File: config.mk
export PLATFORM = asap7
export DESIGN_NAME = alsu_pipe_param_flat
export DESIGN_NICKNAME = d
export VERILOG_FILES = /design/src/rtl/alsu_pipe_param_if.sv /design/src/rtl/alsu_pipe_param.sv /design/src/flat_wrapper.sv
export SDC_FILE = /design/constraint.sdc
export NUM_CORES = 1
export LEC_CHECK = 0
export BUFFER_PORTS_ARGS = -buffer_cell BUFx2_ASAP7_75t_R
export CAP_MARGIN = 15
export CORE_MARGIN = 1
export CORE_UTILIZATION = 40
export CORNER = WC
export DETAILED_ROUTE_END_ITERATION = 8
export SLEW_MARGIN = 0
export SYNTH_ARGS = -nofsm -noshare
export SYNTH_HDL_FRONTEND = slang
export SYNTH_SLANG_ARGS = --single-unit
File: constraint.sdc
# times in ps, capacitances in fF
create_clock -name clk -period 630 [get_ports clk]
set_clock_uncertainty 15 [all_clocks]
set_input_delay 126 -clock clk [delete_from_list [all_inputs] [get_ports clk]]
set_output_delay 126 -clock clk [all_outputs]
set_load 5 [all_outputs]
File: src/rtl/alsu_pipe_param_if.sv
`default_nettype none
// ============================================================================
// Module   : alsu_pipe_param_if
// Brief    : Operand/control bundle and registered result of the pipelined ALSU.
// Revision : 1.0 - initial release
// ============================================================================
interface alsu_pipe_param_if #(
    parameter int WIDTH = 3,
    parameter int LED_W = 16
);
    logic                 in_valid;
    logic [WIDTH-1:0]     A;
    logic [WIDTH-1:0]     B;
    logic                 cin;
    logic                 serial_in;
    logic                 red_op_A;
    logic                 red_op_B;
    logic [2:0]           opcode;
    logic                 bypass_A;
    logic                 bypass_B;
    logic                 direction;
    logic [2*WIDTH-1:0]   out;
    logic                 out_valid;
    logic [LED_W-1:0]     leds;
    logic                 invalid;

    modport master (
        output in_valid, A, B, cin, serial_in, red_op_A, red_op_B,
               opcode, bypass_A, bypass_B, direction,
        input  out, out_valid, leds, invalid
    );

    modport slave (
        input  in_valid, A, B, cin, serial_in, red_op_A, red_op_B,
               opcode, bypass_A, bypass_B, direction,
        output out, out_valid, leds, invalid
    );
endinterface
`default_nettype wire

File: src/rtl/alsu_pipe_param.sv
`default_nettype none
// ============================================================================
// Module   : alsu_pipe_param
// Brief    : Two-stage parametrised arithmetic/logic/shift unit with valid pipe.
// Revision : 1.0 - initial release
// ============================================================================
module alsu_pipe_param #(
    parameter int WIDTH          = 3,
    parameter     INPUT_PRIORITY = "A",
    parameter bit FULL_ADDER     = 1'b1,
    parameter int LED_W          = 16
) (
    input  wire logic           clk,
    input  wire logic           rst,
    alsu_pipe_param_if.slave    bus
);
    localparam int       OUT_W      = 2 * WIDTH;
    localparam bit       c_PRIO_A   = (INPUT_PRIORITY == "A");
    localparam logic [2:0] c_OP_OR    = 3'd0;
    localparam logic [2:0] c_OP_XOR   = 3'd1;
    localparam logic [2:0] c_OP_ADD   = 3'd2;
    localparam logic [2:0] c_OP_MULT  = 3'd3;
    localparam logic [2:0] c_OP_SHIFT = 3'd4;
    localparam logic [2:0] c_OP_ROT   = 3'd5;
    localparam logic [2:0] c_OP_SUB   = 3'd6;

    logic             r_valid1;
    logic [WIDTH-1:0] r_a, r_b;
    logic             r_cin, r_serial, r_red_a, r_red_b;
    logic             r_byp_a, r_byp_b, r_dir;
    logic [2:0]       r_opcode;
    logic [OUT_W-1:0] r_out;
    logic [LED_W-1:0] r_leds;
    logic             r_invalid;
    logic             r_out_valid;

    logic [OUT_W-1:0] w_a_ext, w_b_ext, w_cin_ext, w_next_out;
    logic             w_invalid, w_sel_red_a, w_sel_byp_a, w_red_bit;

    assign w_a_ext   = {{WIDTH{r_a[WIDTH-1]}}, r_a};
    assign w_b_ext   = {{WIDTH{r_b[WIDTH-1]}}, r_b};
    assign w_cin_ext = {{(OUT_W-1){1'b0}}, (FULL_ADDER & r_cin)};

    always_comb begin
        w_invalid   = (r_opcode == 3'd7) ||
                      ((r_red_a || r_red_b) && (r_opcode >= c_OP_ADD));
        // One flag alone wins outright; priority only breaks a tie.
        w_sel_red_a = r_red_a && (!r_red_b || c_PRIO_A);
        w_sel_byp_a = r_byp_a && (!r_byp_b || c_PRIO_A);
        if (r_opcode == c_OP_OR)
            w_red_bit = w_sel_red_a ? |r_a : |r_b;
        else
            w_red_bit = w_sel_red_a ? ^r_a : ^r_b;

        w_next_out = '0;
        if (w_invalid) begin
            w_next_out = '0;
        end else if (r_byp_a || r_byp_b) begin
            w_next_out = w_sel_byp_a ? w_a_ext : w_b_ext;
        end else if (r_red_a || r_red_b) begin
            w_next_out = {{(OUT_W-1){1'b0}}, w_red_bit};
        end else begin
            case (r_opcode)
                c_OP_OR:    w_next_out = w_a_ext | w_b_ext;
                c_OP_XOR:   w_next_out = w_a_ext ^ w_b_ext;
                c_OP_ADD:   w_next_out = w_a_ext + w_b_ext + w_cin_ext;
                // Low OUT_W bits of the sign-extended product are the exact signed product.
                c_OP_MULT:  w_next_out = w_a_ext * w_b_ext;
                c_OP_SHIFT: w_next_out = r_dir ? {r_out[OUT_W-2:0], r_serial}
                                               : {r_serial, r_out[OUT_W-1:1]};
                c_OP_ROT:   w_next_out = r_dir ? {r_out[OUT_W-2:0], r_out[OUT_W-1]}
                                               : {r_out[0], r_out[OUT_W-1:1]};
                c_OP_SUB:   w_next_out = w_a_ext - w_b_ext - w_cin_ext;
                default:    w_next_out = '0;
            endcase
        end
    end

    always_ff @(posedge clk) begin
        if (!rst) begin
            r_valid1    <= 1'b0;
            r_a         <= '0;
            r_b         <= '0;
            r_cin       <= 1'b0;
            r_serial    <= 1'b0;
            r_red_a     <= 1'b0;
            r_red_b     <= 1'b0;
            r_byp_a     <= 1'b0;
            r_byp_b     <= 1'b0;
            r_dir       <= 1'b0;
            r_opcode    <= '0;
            r_out       <= '0;
            r_leds      <= '0;
            r_invalid   <= 1'b0;
            r_out_valid <= 1'b0;
        end else begin
            r_valid1    <= bus.in_valid;
            r_a         <= bus.A;
            r_b         <= bus.B;
            r_cin       <= bus.cin;
            r_serial    <= bus.serial_in;
            r_red_a     <= bus.red_op_A;
            r_red_b     <= bus.red_op_B;
            r_byp_a     <= bus.bypass_A;
            r_byp_b     <= bus.bypass_B;
            r_dir       <= bus.direction;
            r_opcode    <= bus.opcode;
            r_out_valid <= r_valid1;
            if (r_valid1) begin
                r_out     <= w_next_out;
                r_leds    <= w_invalid ? ~r_leds : '0;
                r_invalid <= w_invalid;
            end
        end
    end

    assign bus.out       = r_out;
    assign bus.leds      = r_leds;
    assign bus.invalid   = r_invalid;
    assign bus.out_valid = r_out_valid;
endmodule
`default_nettype wire

File: src/flat_wrapper.sv
// flat-port wrapper written by rule: the top's interface ports become plain ports
module alsu_pipe_param_flat 
#(
    parameter int WIDTH          = 3,
    parameter     INPUT_PRIORITY = " ",
    parameter bit FULL_ADDER     = 1'b1,
    parameter int LED_W          = 16
)
  (clk, rst, bus_in_valid, bus_A, bus_B, bus_cin, bus_serial_in, bus_red_op_A, bus_red_op_B, bus_opcode, bus_bypass_A, bus_bypass_B, bus_direction, bus_out, bus_out_valid, bus_leds, bus_invalid);
  alsu_pipe_param_if #(.WIDTH(WIDTH), .LED_W(LED_W)) bus_i ();
  input  wire logic clk;
  input  wire logic rst;
  input wire logic [$bits(bus_i.in_valid)-1:0] bus_in_valid;
  input wire logic [$bits(bus_i.A)-1:0] bus_A;
  input wire logic [$bits(bus_i.B)-1:0] bus_B;
  input wire logic [$bits(bus_i.cin)-1:0] bus_cin;
  input wire logic [$bits(bus_i.serial_in)-1:0] bus_serial_in;
  input wire logic [$bits(bus_i.red_op_A)-1:0] bus_red_op_A;
  input wire logic [$bits(bus_i.red_op_B)-1:0] bus_red_op_B;
  input wire logic [$bits(bus_i.opcode)-1:0] bus_opcode;
  input wire logic [$bits(bus_i.bypass_A)-1:0] bus_bypass_A;
  input wire logic [$bits(bus_i.bypass_B)-1:0] bus_bypass_B;
  input wire logic [$bits(bus_i.direction)-1:0] bus_direction;
  output wire logic [$bits(bus_i.out)-1:0] bus_out;
  output wire logic [$bits(bus_i.out_valid)-1:0] bus_out_valid;
  output wire logic [$bits(bus_i.leds)-1:0] bus_leds;
  output wire logic [$bits(bus_i.invalid)-1:0] bus_invalid;
  assign bus_i.in_valid = bus_in_valid;
  assign bus_i.A = bus_A;
  assign bus_i.B = bus_B;
  assign bus_i.cin = bus_cin;
  assign bus_i.serial_in = bus_serial_in;
  assign bus_i.red_op_A = bus_red_op_A;
  assign bus_i.red_op_B = bus_red_op_B;
  assign bus_i.opcode = bus_opcode;
  assign bus_i.bypass_A = bus_bypass_A;
  assign bus_i.bypass_B = bus_bypass_B;
  assign bus_i.direction = bus_direction;
  assign bus_out = bus_i.out;
  assign bus_out_valid = bus_i.out_valid;
  assign bus_leds = bus_i.leds;
  assign bus_invalid = bus_i.invalid;
  alsu_pipe_param #(.WIDTH(WIDTH), .INPUT_PRIORITY(INPUT_PRIORITY), .FULL_ADDER(FULL_ADDER), .LED_W(LED_W)) u_core (.clk(clk), .rst(rst), .bus(bus_i));
endmodule
; After elaboration in Yosys (flattened, before gate mapping)
; Cells that the tools add are included.
[word_totals]
ram_bits = 0
mem_count = 0
rom_bits = 0
latch_bits = 0
inputBits = 19
ff_bits = 41
out_inout_bits = 24
[classes]
n_reduce_logical = 13
n_shift = 0
multipliers = 1
div_mod_pow = 0
bitwise = 3
n_mux = 11
eq_ne = 7
n_lt_le_gt_ge = 1
addsub = 4
[ops]
columns = operator, n
row1 = $pmux W6 S7, 1
row2 = $mux W6, 6
row3 = $mux W16, 1
row4 = $not A16 Y16, 1
row5 = $eq A3 B3 Y1 const B, 4
row6 = $add A6 B1 Y6, 1
row7 = $eq A3 B2 Y1 const B, 2
row8 = $mul A3 B3 Y6, 1
row9 = $or A6 B6 Y6, 1
row10 = $reduce_or A3 Y1, 2
row11 = $reduce_xor A3 Y1, 2
row12 = $sub A6 B1 Y6, 1
row13 = $xor A6 B6 Y6, 1
row14 = $add A3 B3 Y4, 1
row15 = $sub A3 B3 Y4, 1
row16 = $eq A3 B1 Y1 const B, 1
row17 = $ge A3 B2 Y1 const B, 1
row18 = $logic_and A1 B1 Y1, 3
row19 = $logic_not A3 Y1, 1
row20 = $logic_or A1 B1 Y1, 3
row21 = $mux W1, 3
row22 = $logic_not A1 Y1, 2

; Longest topological paths before layout
; Gate-level depths: netlist (run 1).
[depth]
ltp_word = 7
depth_mapped = 12
ltp_nobuf = 10

; Worst setup path before layout (run 1)
; Ideal clock, no wire load.
[synth_timing]
path_kind = flip-flop to flip-flop
start = reg u_core.r_b[0]
end = reg u_core.r_out[3] (netlist: u_core.bus.out[3])
t_arrival_ps = 567.1
path_stages_with_launch = 13
period_less_slack_ps = 590.1
setup_slack_ps = 39.9
cell_sequence = DFFHQNx1 -> BUFx4f -> INVx2 -> NAND2x1 -> FAx1 -> FAx1 -> INVx1 -> AND4x1 -> AO221x1 -> OR3x1 -> AO32x1 -> OA211x2 -> BUFx6f
[synth_via]
elab_chain_len = 6
elab_cells_between_ends = 9
classes_between = 4 x add/sub / 1 x mul / 4 x mux
[synth_lines]
columns = element, line
row1 = start: declaration, alsu_pipe_param.sv:28  ; logic [WIDTH-1:0] r_a, r_b;
row2 = start signal: assignment, alsu_pipe_param.sv:99  ; r_b <= bus.B;
row3 = $sub A3 B3 Y4 / $add A3 B3 Y4 (equally long branches), "alsu_pipe_param.sv:73, alsu_pipe_param.sv:66"
row4 = $sub A6 B1 Y6 / $add A6 B1 Y6 (equally long branches), "alsu_pipe_param.sv:73, alsu_pipe_param.sv:66"
row5 = $pmux W6 S7 (*), alsu_pipe_param.sv:63  ; case (r_opcode)
row6 = $mux W6 (*), alsu_pipe_param.sv:60  ; end else if (r_red_a || r_red_b) begin
row7 = $mux W6 (*), alsu_pipe_param.sv:58  ; end else if (r_byp_a || r_byp_b) begin
row8 = $mux W6 (*), alsu_pipe_param.sv:56  ; if (w_invalid) begin
row9 = end signal: assignment, alsu_pipe_param.sv:110  ; r_out <= w_next_out;
row10 = end: declaration, alsu_pipe_param.sv:32  ; logic [OUT_W-1:0] r_out;
; Mark *: on every way between the ends. The rest lies on a longest branch, timed or not.
; A chain may end at the register's enable or synchronous reset.

; Final worst setup path (run 1)
; Ends and elaborated chain as after synthesis.

==> summary.txt, run 1 <==
Setup path
  • Crit-path max FO: 6
  • Setup crit end: u_core.bus.out[3]
  • FF-to-FF End: u_core.bus.out[3]
  • Worst reg2reg path depth: 10
  • Critical Path RT: 697 ps
  • Critical Path AT: 628 ps
  • Crit. Startpoint: u_core.r_b[0]
  • Worst Setup End Kind: flip-flop
  • Crit path launch type: flip-flop
  • Reg2reg start: u_core.r_b[0]
  • CP Class: flip-flop to flip-flop
  • R2R Setup Slk: 69 ps

Placement
  • DP Wirelength: 567.7 µm
  • Placer Congestion: 0.5846
  • Post-DP Area: 42.28 µm²
  • PortBufs: 42
  • Placed instance count: 429

Finish
  • Fin nets: a little under 400
  • Fin util: 0.4515
  • Layout cell share with drive strength beyond 1: 0.4082
  • Antenna cell count: 0
  • Finished Layout Cells: 437
  • Sequential cell area: 11.96 µm²
  • Design area: 42.89 µm²
  • Multi-input logic area: 22.37 µm²
  • Final-layout fill cell count: 532
  • P&R area growth vs syn: 11.40%

Floorplanning
  • Die Wd: 11.81 µm
  • CORE AREA: between 90 and 100 µm²
  • Die Y: about 12 µm
  • Die area: 139.5 µm²
  • Num rows: 36
  • Io pins: 43
  • Initial Util: 0.4053

Detailed routing
  • Initial DRT Pass Iterations: 4
  • Post-route DRC violation count: 0
  • Via count: 2811
  • WL/cell: between 1.5 and 2 µm
  • ANT nets after route: 0
  • Via density: 6.432
  • Starting DRC count in detailed routing: 88
  • Drt total wl: 758 µm

Yosys
  • Post-synthesis sequential area ratio: 0.3105
  • Synthesized flop and latch total: 41
  • Post-synth top cells: AND2x2, INVx1, DFFHQNx1
  • Synth area leaders: DFFHQNx1, AND2x2, AO21x1, AND3x1, INVx1
  • Ys async rst share: 0
  • Netlist cell types: 33
  • Post-synthesis instance area: 38.51 µm²
  • Ys flop type: DFFHQNx1
  • Avg Inst Size Synth: 0.1174 µm²
  • Mapped Nets: 352
  • Gate count of the mapped netlist: 328
  • Top cell type's share of synthesized area: 0.3105
  • Dominant cell type by area after synthesis: DFFHQNx1
  • Synth Warn #: 1
  • Most common cell in the netlist: AND2x2

Clocking
  • Clock sink count: 41
  • CTS tree: done
  • Number of buffers created by CTS: 5
  • CTS-repair resized insts: 0
  • Root buffer cell: BUFx2
  • Post CTS Setup Buffer Count: 0
  • H-tree depth: 2
  • Bufs on Longest Clock Path: 2
  • CTS Hold Bufs: 0
  • Clk Latency, worst-skew pair: 83 ps
  • Clock slew at reported path FFs: 63 ps

Global route
  • Global-route wire length before repair: 1.207 mm
  • Number of global-route vias before repair: between 2000 and 3000
  • GR Util All Layers: 0.06641
  • Grt ovf: 0
  • Pin count of the biggest net entering global routing: 44

Timing
  • Relative slew margins: 0.3699
  • Unrepaired setup endpoints after global routing: no
  • Fmax: 1.782 GHz
  • Fin crit share: 0.8907
  • Fin Hold WS: approximately 45 ps
  • Final hold violations: 0
  • Worst slew pin tran: ~200 ps
  • Slew Viols, Final: 0
  • Setup_tns: 0 ps
  • Post-layout min period: around 560 ps
  • Final setup vio count: 0

Run status
  • Outcome: finished clean

Pwr
  • Cell Pwr Density: 3025 mW/mm²
  • Peak VDD IR: 0.7871 mV
  • Leakage: 0.5315 µW

Worst hold path
  • Hold Crit Class: input port to flip-flop

Flow run
  • Number of max-cap violations: 0
-- per-stage QoR --
step	setup slack [ps]	total power, µW
after floorplan	39.94	97.49
after CTS	71.57	130.5
after global placement	83.65	102.1
after detailed placement	79.83	102.2
after global routing	53.72	133.9
final	68.87	129.7
-- layer usage --
| metal | GRT usage | routed length (µm) | share of wire | vias to the layer above |
|---|---|---|---|---|
| M1 | - | - | - | 1156 |
| M2 | 0.1579 | 318 | 0.42 | 1492 |
| M7 | 0 | 0 | 0 | - |
| M5 | 0.01386 | 18 | 0.024 | 0 |
| M4 | 0.02210 | 64 | 0.084 | 23 |
| M3 | 0.1304 | 357 | 0.47 | 140 |
| M6 | 0 | 0 | 0 | 0 |
-- registers in the layout (all words and copies together) (netlist names) --
name,cells
u_core.bus.out,6
u_core.r_dir,1
u_core.r_cin,1
u_core.r_red_a,1
u_core.r_b,3
u_core.r_opcode,3
u_core.r_serial,1
u_core.r_a,3
u_core.r_byp_a,1
u_core.r_red_b,1
u_core.bus.out_valid,1
u_core.bus.invalid,1
u_core.bus.leds,16
u_core.r_byp_b,1
u_core.r_valid1,1
-- critical path, stage by stage (launching register included) --
cell      delay, ps
DFFHQNx1        118
INVx2            38
NAND2x1          25
FAx1             44
FAx1             69
INVx1            30
AND4x1           29
AO221x1          52
OR3x1            47
AO32x1           45
OA211x2          48
-- cell type report --
| class | count | area share |
|---|---|---|
| multi-input combinational | 218 | 0.5214 |
| sequential | 41 | 0.2787 |
| timing repair buffer | 52 | 0.08838 |
| tap | 72 | 0.04895 |
| inverter | 46 | 0.04827 |
| clock buffer | 6 | 0.01020 |
| clock inverter | 2 | 0.004079 |
-- how the worst min path moves through the flow --
stage	cells after the start	from	slack, ps	end
global route	2	bus_in_valid	38	u_core.r_valid1
global placement	2	u_core.bus.out[2]	105	u_core.bus.out[2]
detailed placement	2	u_core.bus.out[2]	102	u_core.bus.out[2]
floorplan	3	u_core.bus.leds[10]	119	u_core.bus.leds[10]
CTS	2	bus_in_valid	43	u_core.r_valid1
finish	2	bus_in_valid	45	u_core.r_valid1
-- logic make-up after synthesis --
logic type,after synthesis,share of synthesized area
simple gates,124,0.2885
compound gates,79,0.2234
buf+inv,69,0.1087
flops,41,0.3105
xor+xnor,10,0.04241
fa+ha+maj,5,0.02651
-- cells in the final DEF, fill, tap and decap left out --
cell type / count
OR2x2: 5
AND5x1: 1
AO221x1: 5
AO21x1: 34
NOR2x1: 10
INVx1: 42
NOR2x2: 1
OA31x2: 2
OAI21x1: 3
FAx1: 5
INVx3: 1
DFFHQNx1: 41
AO22x1: 3
BUFx2: 58
OR4x1: 2
OAI22x1: 1
NAND2x1: 14
INVx2: 4
XNOR2x1: 2
XOR2x2: 1
AND3x1: 27
NAND3x1: 1
AND4x1: 5
XNOR2x2: 7
AOI211x1: 1
OA33x2: 1
OA21x2: 9
AO32x1: 5
AND2x2: 44
INVx5: 1
OA211x2: 15
OR3x1: 14
-- report_power, final --
group	internal, µW	switching, µW	leakage, µW
Clock	9.06	20.9	0.00849
Combinational	16.7	17.0	0.412
Sequential	62.8	2.69	0.111
Total	88.6	40.6	0.532
(Power assumes the default switching activity.)
==> run 2, diff against run 1 <==
Settings changed: CORE_UTILIZATION 40 to 35, SLEW_MARGIN 0 to not set.
==> run 2 against run 1 <==
  * Clock power grew 18%
  * Combinational power shrank 2%
  * Clock-buffer cell count is the same
  * Critical path depth is 1 lower
  * Final cell count grew 0.92%
  * Highest routed layer unchanged
  * Register-to-register slack got worse by 2 ps
  * Critical endpoint unchanged
  * Wire length grew 1.3%
  * Design area grew 0.65%
  * Largest power group unchanged
  * Worst setup slack worse by 2.3 ps
  * Die area is 12% higher
  * Maximum frequency fell by 0.40%
==> summary.txt, run 2 (synthesis results as in run 1) <==
Run status
  • Outcome: finished clean

Setup path
  • CP peak stage delay: roughly 130 ps
  • Ordered list of cells on the worst path: INVx2 > FAx1 > FAx1 > INVx1 > AND4x1 > AO221x1 > OR3x1 > AO32x1 > OA211x2
  • Crit-path slowest cell: DFFHQNx1
  • CP Class: flip-flop to flip-flop
  • Critical Path AT: 611 ps
  • Critical Path RT: around 680 ps
  • Most frequent CP cell: FAx1
  • FF-to-FF End: u_core.bus.out[3]
  • Setup crit end: u_core.bus.out[3]
  • Crit. Startpoint: u_core.r_a[1]
  • Crit-path max FO: 6
  • Worst reg2reg path depth: 9
  • Crit path launch type: flip-flop
  • Reg2reg start: u_core.r_a[1]
  • R2R Setup Slk: 67 ps
  • Worst Setup End Kind: flip-flop

Finish
  • Most frequent cells in the layout: BUFx2, AND2x2, INVx1, DFFHQNx1, AO21x1
  • Fin nets: 388
  • Layout cell share with drive strength beyond 1: 0.4082
  • Fin util: 0.4037
  • P&R area growth vs syn: 12.12%
  • Antenna cell count: 0
  • Finished Layout Cells: 441
  • Final-layout fill cell count: approximately 580
  • Commonest non-fill, non-tap cell in the layout: BUFx2
  • Max reg flops: 16

Clocking
  • H-tree depth: 2
  • Clk Latency, worst-skew pair: about 85 ps
  • Bufs on Longest Clock Path: 2
  • CTS-repair resized insts: 0
  • Clock sink count: 41
  • Clock slew at reported path FFs: 69 ps
  • Root buffer cell: BUFx2
  • CTS Hold Bufs: 0
  • CTS tree: done
  • Post CTS Setup Buffer Count: 0
  • Number of buffers created by CTS: 5

Timing
  • Fmax: ~1.8 GHz
  • Worst slew pin tran: a little over 200 ps
  • Fin Hold WS: 43.61 ps
  • Slew Viols, Final: 0
  • Setup_tns: 0 ps
  • Final setup vio count: 0
  • Fin crit share: 0.8943
  • Final hold violations: 0
  • Post-layout min period: 563.4 ps
  • Unrepaired setup endpoints after global routing: no
  • Relative slew margins: 0.3511

Floorplanning
  • CORE AREA: 106.9 µm²
  • Die area: 156.0 µm²
  • Initial Util: 0.3601
  • Num rows: 38
  • Die Wd: 12.49 µm
  • Io pins: 43
  • Die Y: roughly 12 µm

Global route
  • Grt ovf: 0
  • Global-route wire length before repair: approximately 1.2 mm
  • Number of global-route vias before repair: 2731
  • Pin count of the biggest net entering global routing: 44
  • GR Util All Layers: 0.06212

Placement
  • Placer Congestion: roughly 0.57
  • PortBufs: 42
  • Placed instance count: between 400 and 500
  • DP Wirelength: 580.9 µm

Pwr
  • Net Switching: 41.64 µW
  • Peak VDD IR: 1.160 mV
  • Logic pwr share: 0.248
  • Clock power share: 0.262
  • Int Pwr: 93.01 µW
  • Share of power burned in registers: 0.490
  • Leakage: roughly 0.54 µW
  • Cell Pwr Density: 3131 mW/mm²
  • Sw frac: 0.3080

Detailed routing
  • Via count: 2874
  • M3 wire len: 356 µm
  • WL M2: 317 µm
  • Drt total wl: ~770 µm
  • M4 wire length: 70 µm
  • ANT nets after route: 0
  • Post-route DRC violation count: 0
  • Initial DRT Pass Iterations: 4
  • Via density: 6.517
  • Starting DRC count in detailed routing: 71
  • WL/cell: 1.741 µm

Worst hold path
  • Hold path depth: 2
  • Hold Crit Class: input port to flip-flop

Flow run
  • Number of max-cap violations: 0
==> run 2: changes by cell type in the layout (fill, tap and decap cells not counted) <==
| cell | change |
|---|---|
| BUFx2 | -1 |
| INVx5 | +1 |
| BUFx10 | +1 |
| INVx3 | -1 |
==> run 2: worst max-delay path, delay by kind of cell (launching register included) <==
| kind | cells | cell delay [ps] |
|---|---|---|
| buffers and inverters | 2 | 74 |
| adders and majority gates | 2 | 128 |
| AOI/OAI and AO/OA | 3 | 119 |
| and+or+nand+nor | 2 | 78 |
| DFF | 1 | 127 |
==> run 2: power by group through the flow <==
stage               sequential [µW]  clock (µW)  combinational [µW]
floorplan                      67.3           0                30.2
global placement               68.7           0                33.5
detailed placement             68.7           0                33.5
CTS                            66.3        36.1                33.6
global route                   66.6        37.9                35.2
finish                         66.3        35.4                33.5
==> run 2: per-layer routing <==
metal / share of wire / up-vias / track usage
M6: 0 / 0 / 0
M5: 0.030 / 0 / 0.01597
M7: 0 / - / 0
M3: 0.46 / 166 / 0.1189
M2: 0.41 / 1528 / 0.1463
M1: - / 1158 / -
M4: 0.091 / 22 / 0.02199
==> run 2: how the worst min path moves through the flow <==
| stage | to | startpoint | slack (ps) |
|---|---|---|---|
| final | u_core.r_byp_a | bus_bypass_A | 44 |
| after global routing | u_core.r_b[2] | bus_B[2] | 36 |
| after CTS | u_core.r_serial | bus_serial_in | 41 |
| after detailed placement | u_core.bus.out[2] | u_core.bus.out[2] | 107 |
| after global placement | u_core.bus.out[2] | u_core.bus.out[2] | 106 |
| after floorplan | u_core.bus.leds[10] | u_core.bus.leds[10] | 119 |
==> run 2: cell type report <==
cell class / instances / area (µm²) / area share
Multi-Input combinational cell: 218 / 22.37 / 0.5181
Sequential cell: 41 / 11.96 / 0.2769
Timing Repair Buffer: 52 / 3.791 / 0.08781
Tap cell: 76 / 2.216 / 0.05133
Inverter: 46 / 2.070 / 0.04796
Clock buffer: 6 / 0.5686 / 0.01317
Clock inverter: 2 / 0.2041 / 0.004728
==> run 2: through the flow <==
| step | cell area (µm²) | setup WS (ps) | total power (µW) |
|---|---|---|---|
| 4_1_cts | 43.17 | 65.60 | 136.0 |
| 5_1_grt | 43.17 | 39.14 | 139.6 |
| 3_5_place_dp | 42.40 | 78.58 | 102.2 |
| 2_1_floorplan | 38.51 | 39.94 | 97.49 |
| 6_report | 43.17 | 66.59 | 135.2 |
| 3_3_place_gp | 42.40 | 86.51 | 102.2 |
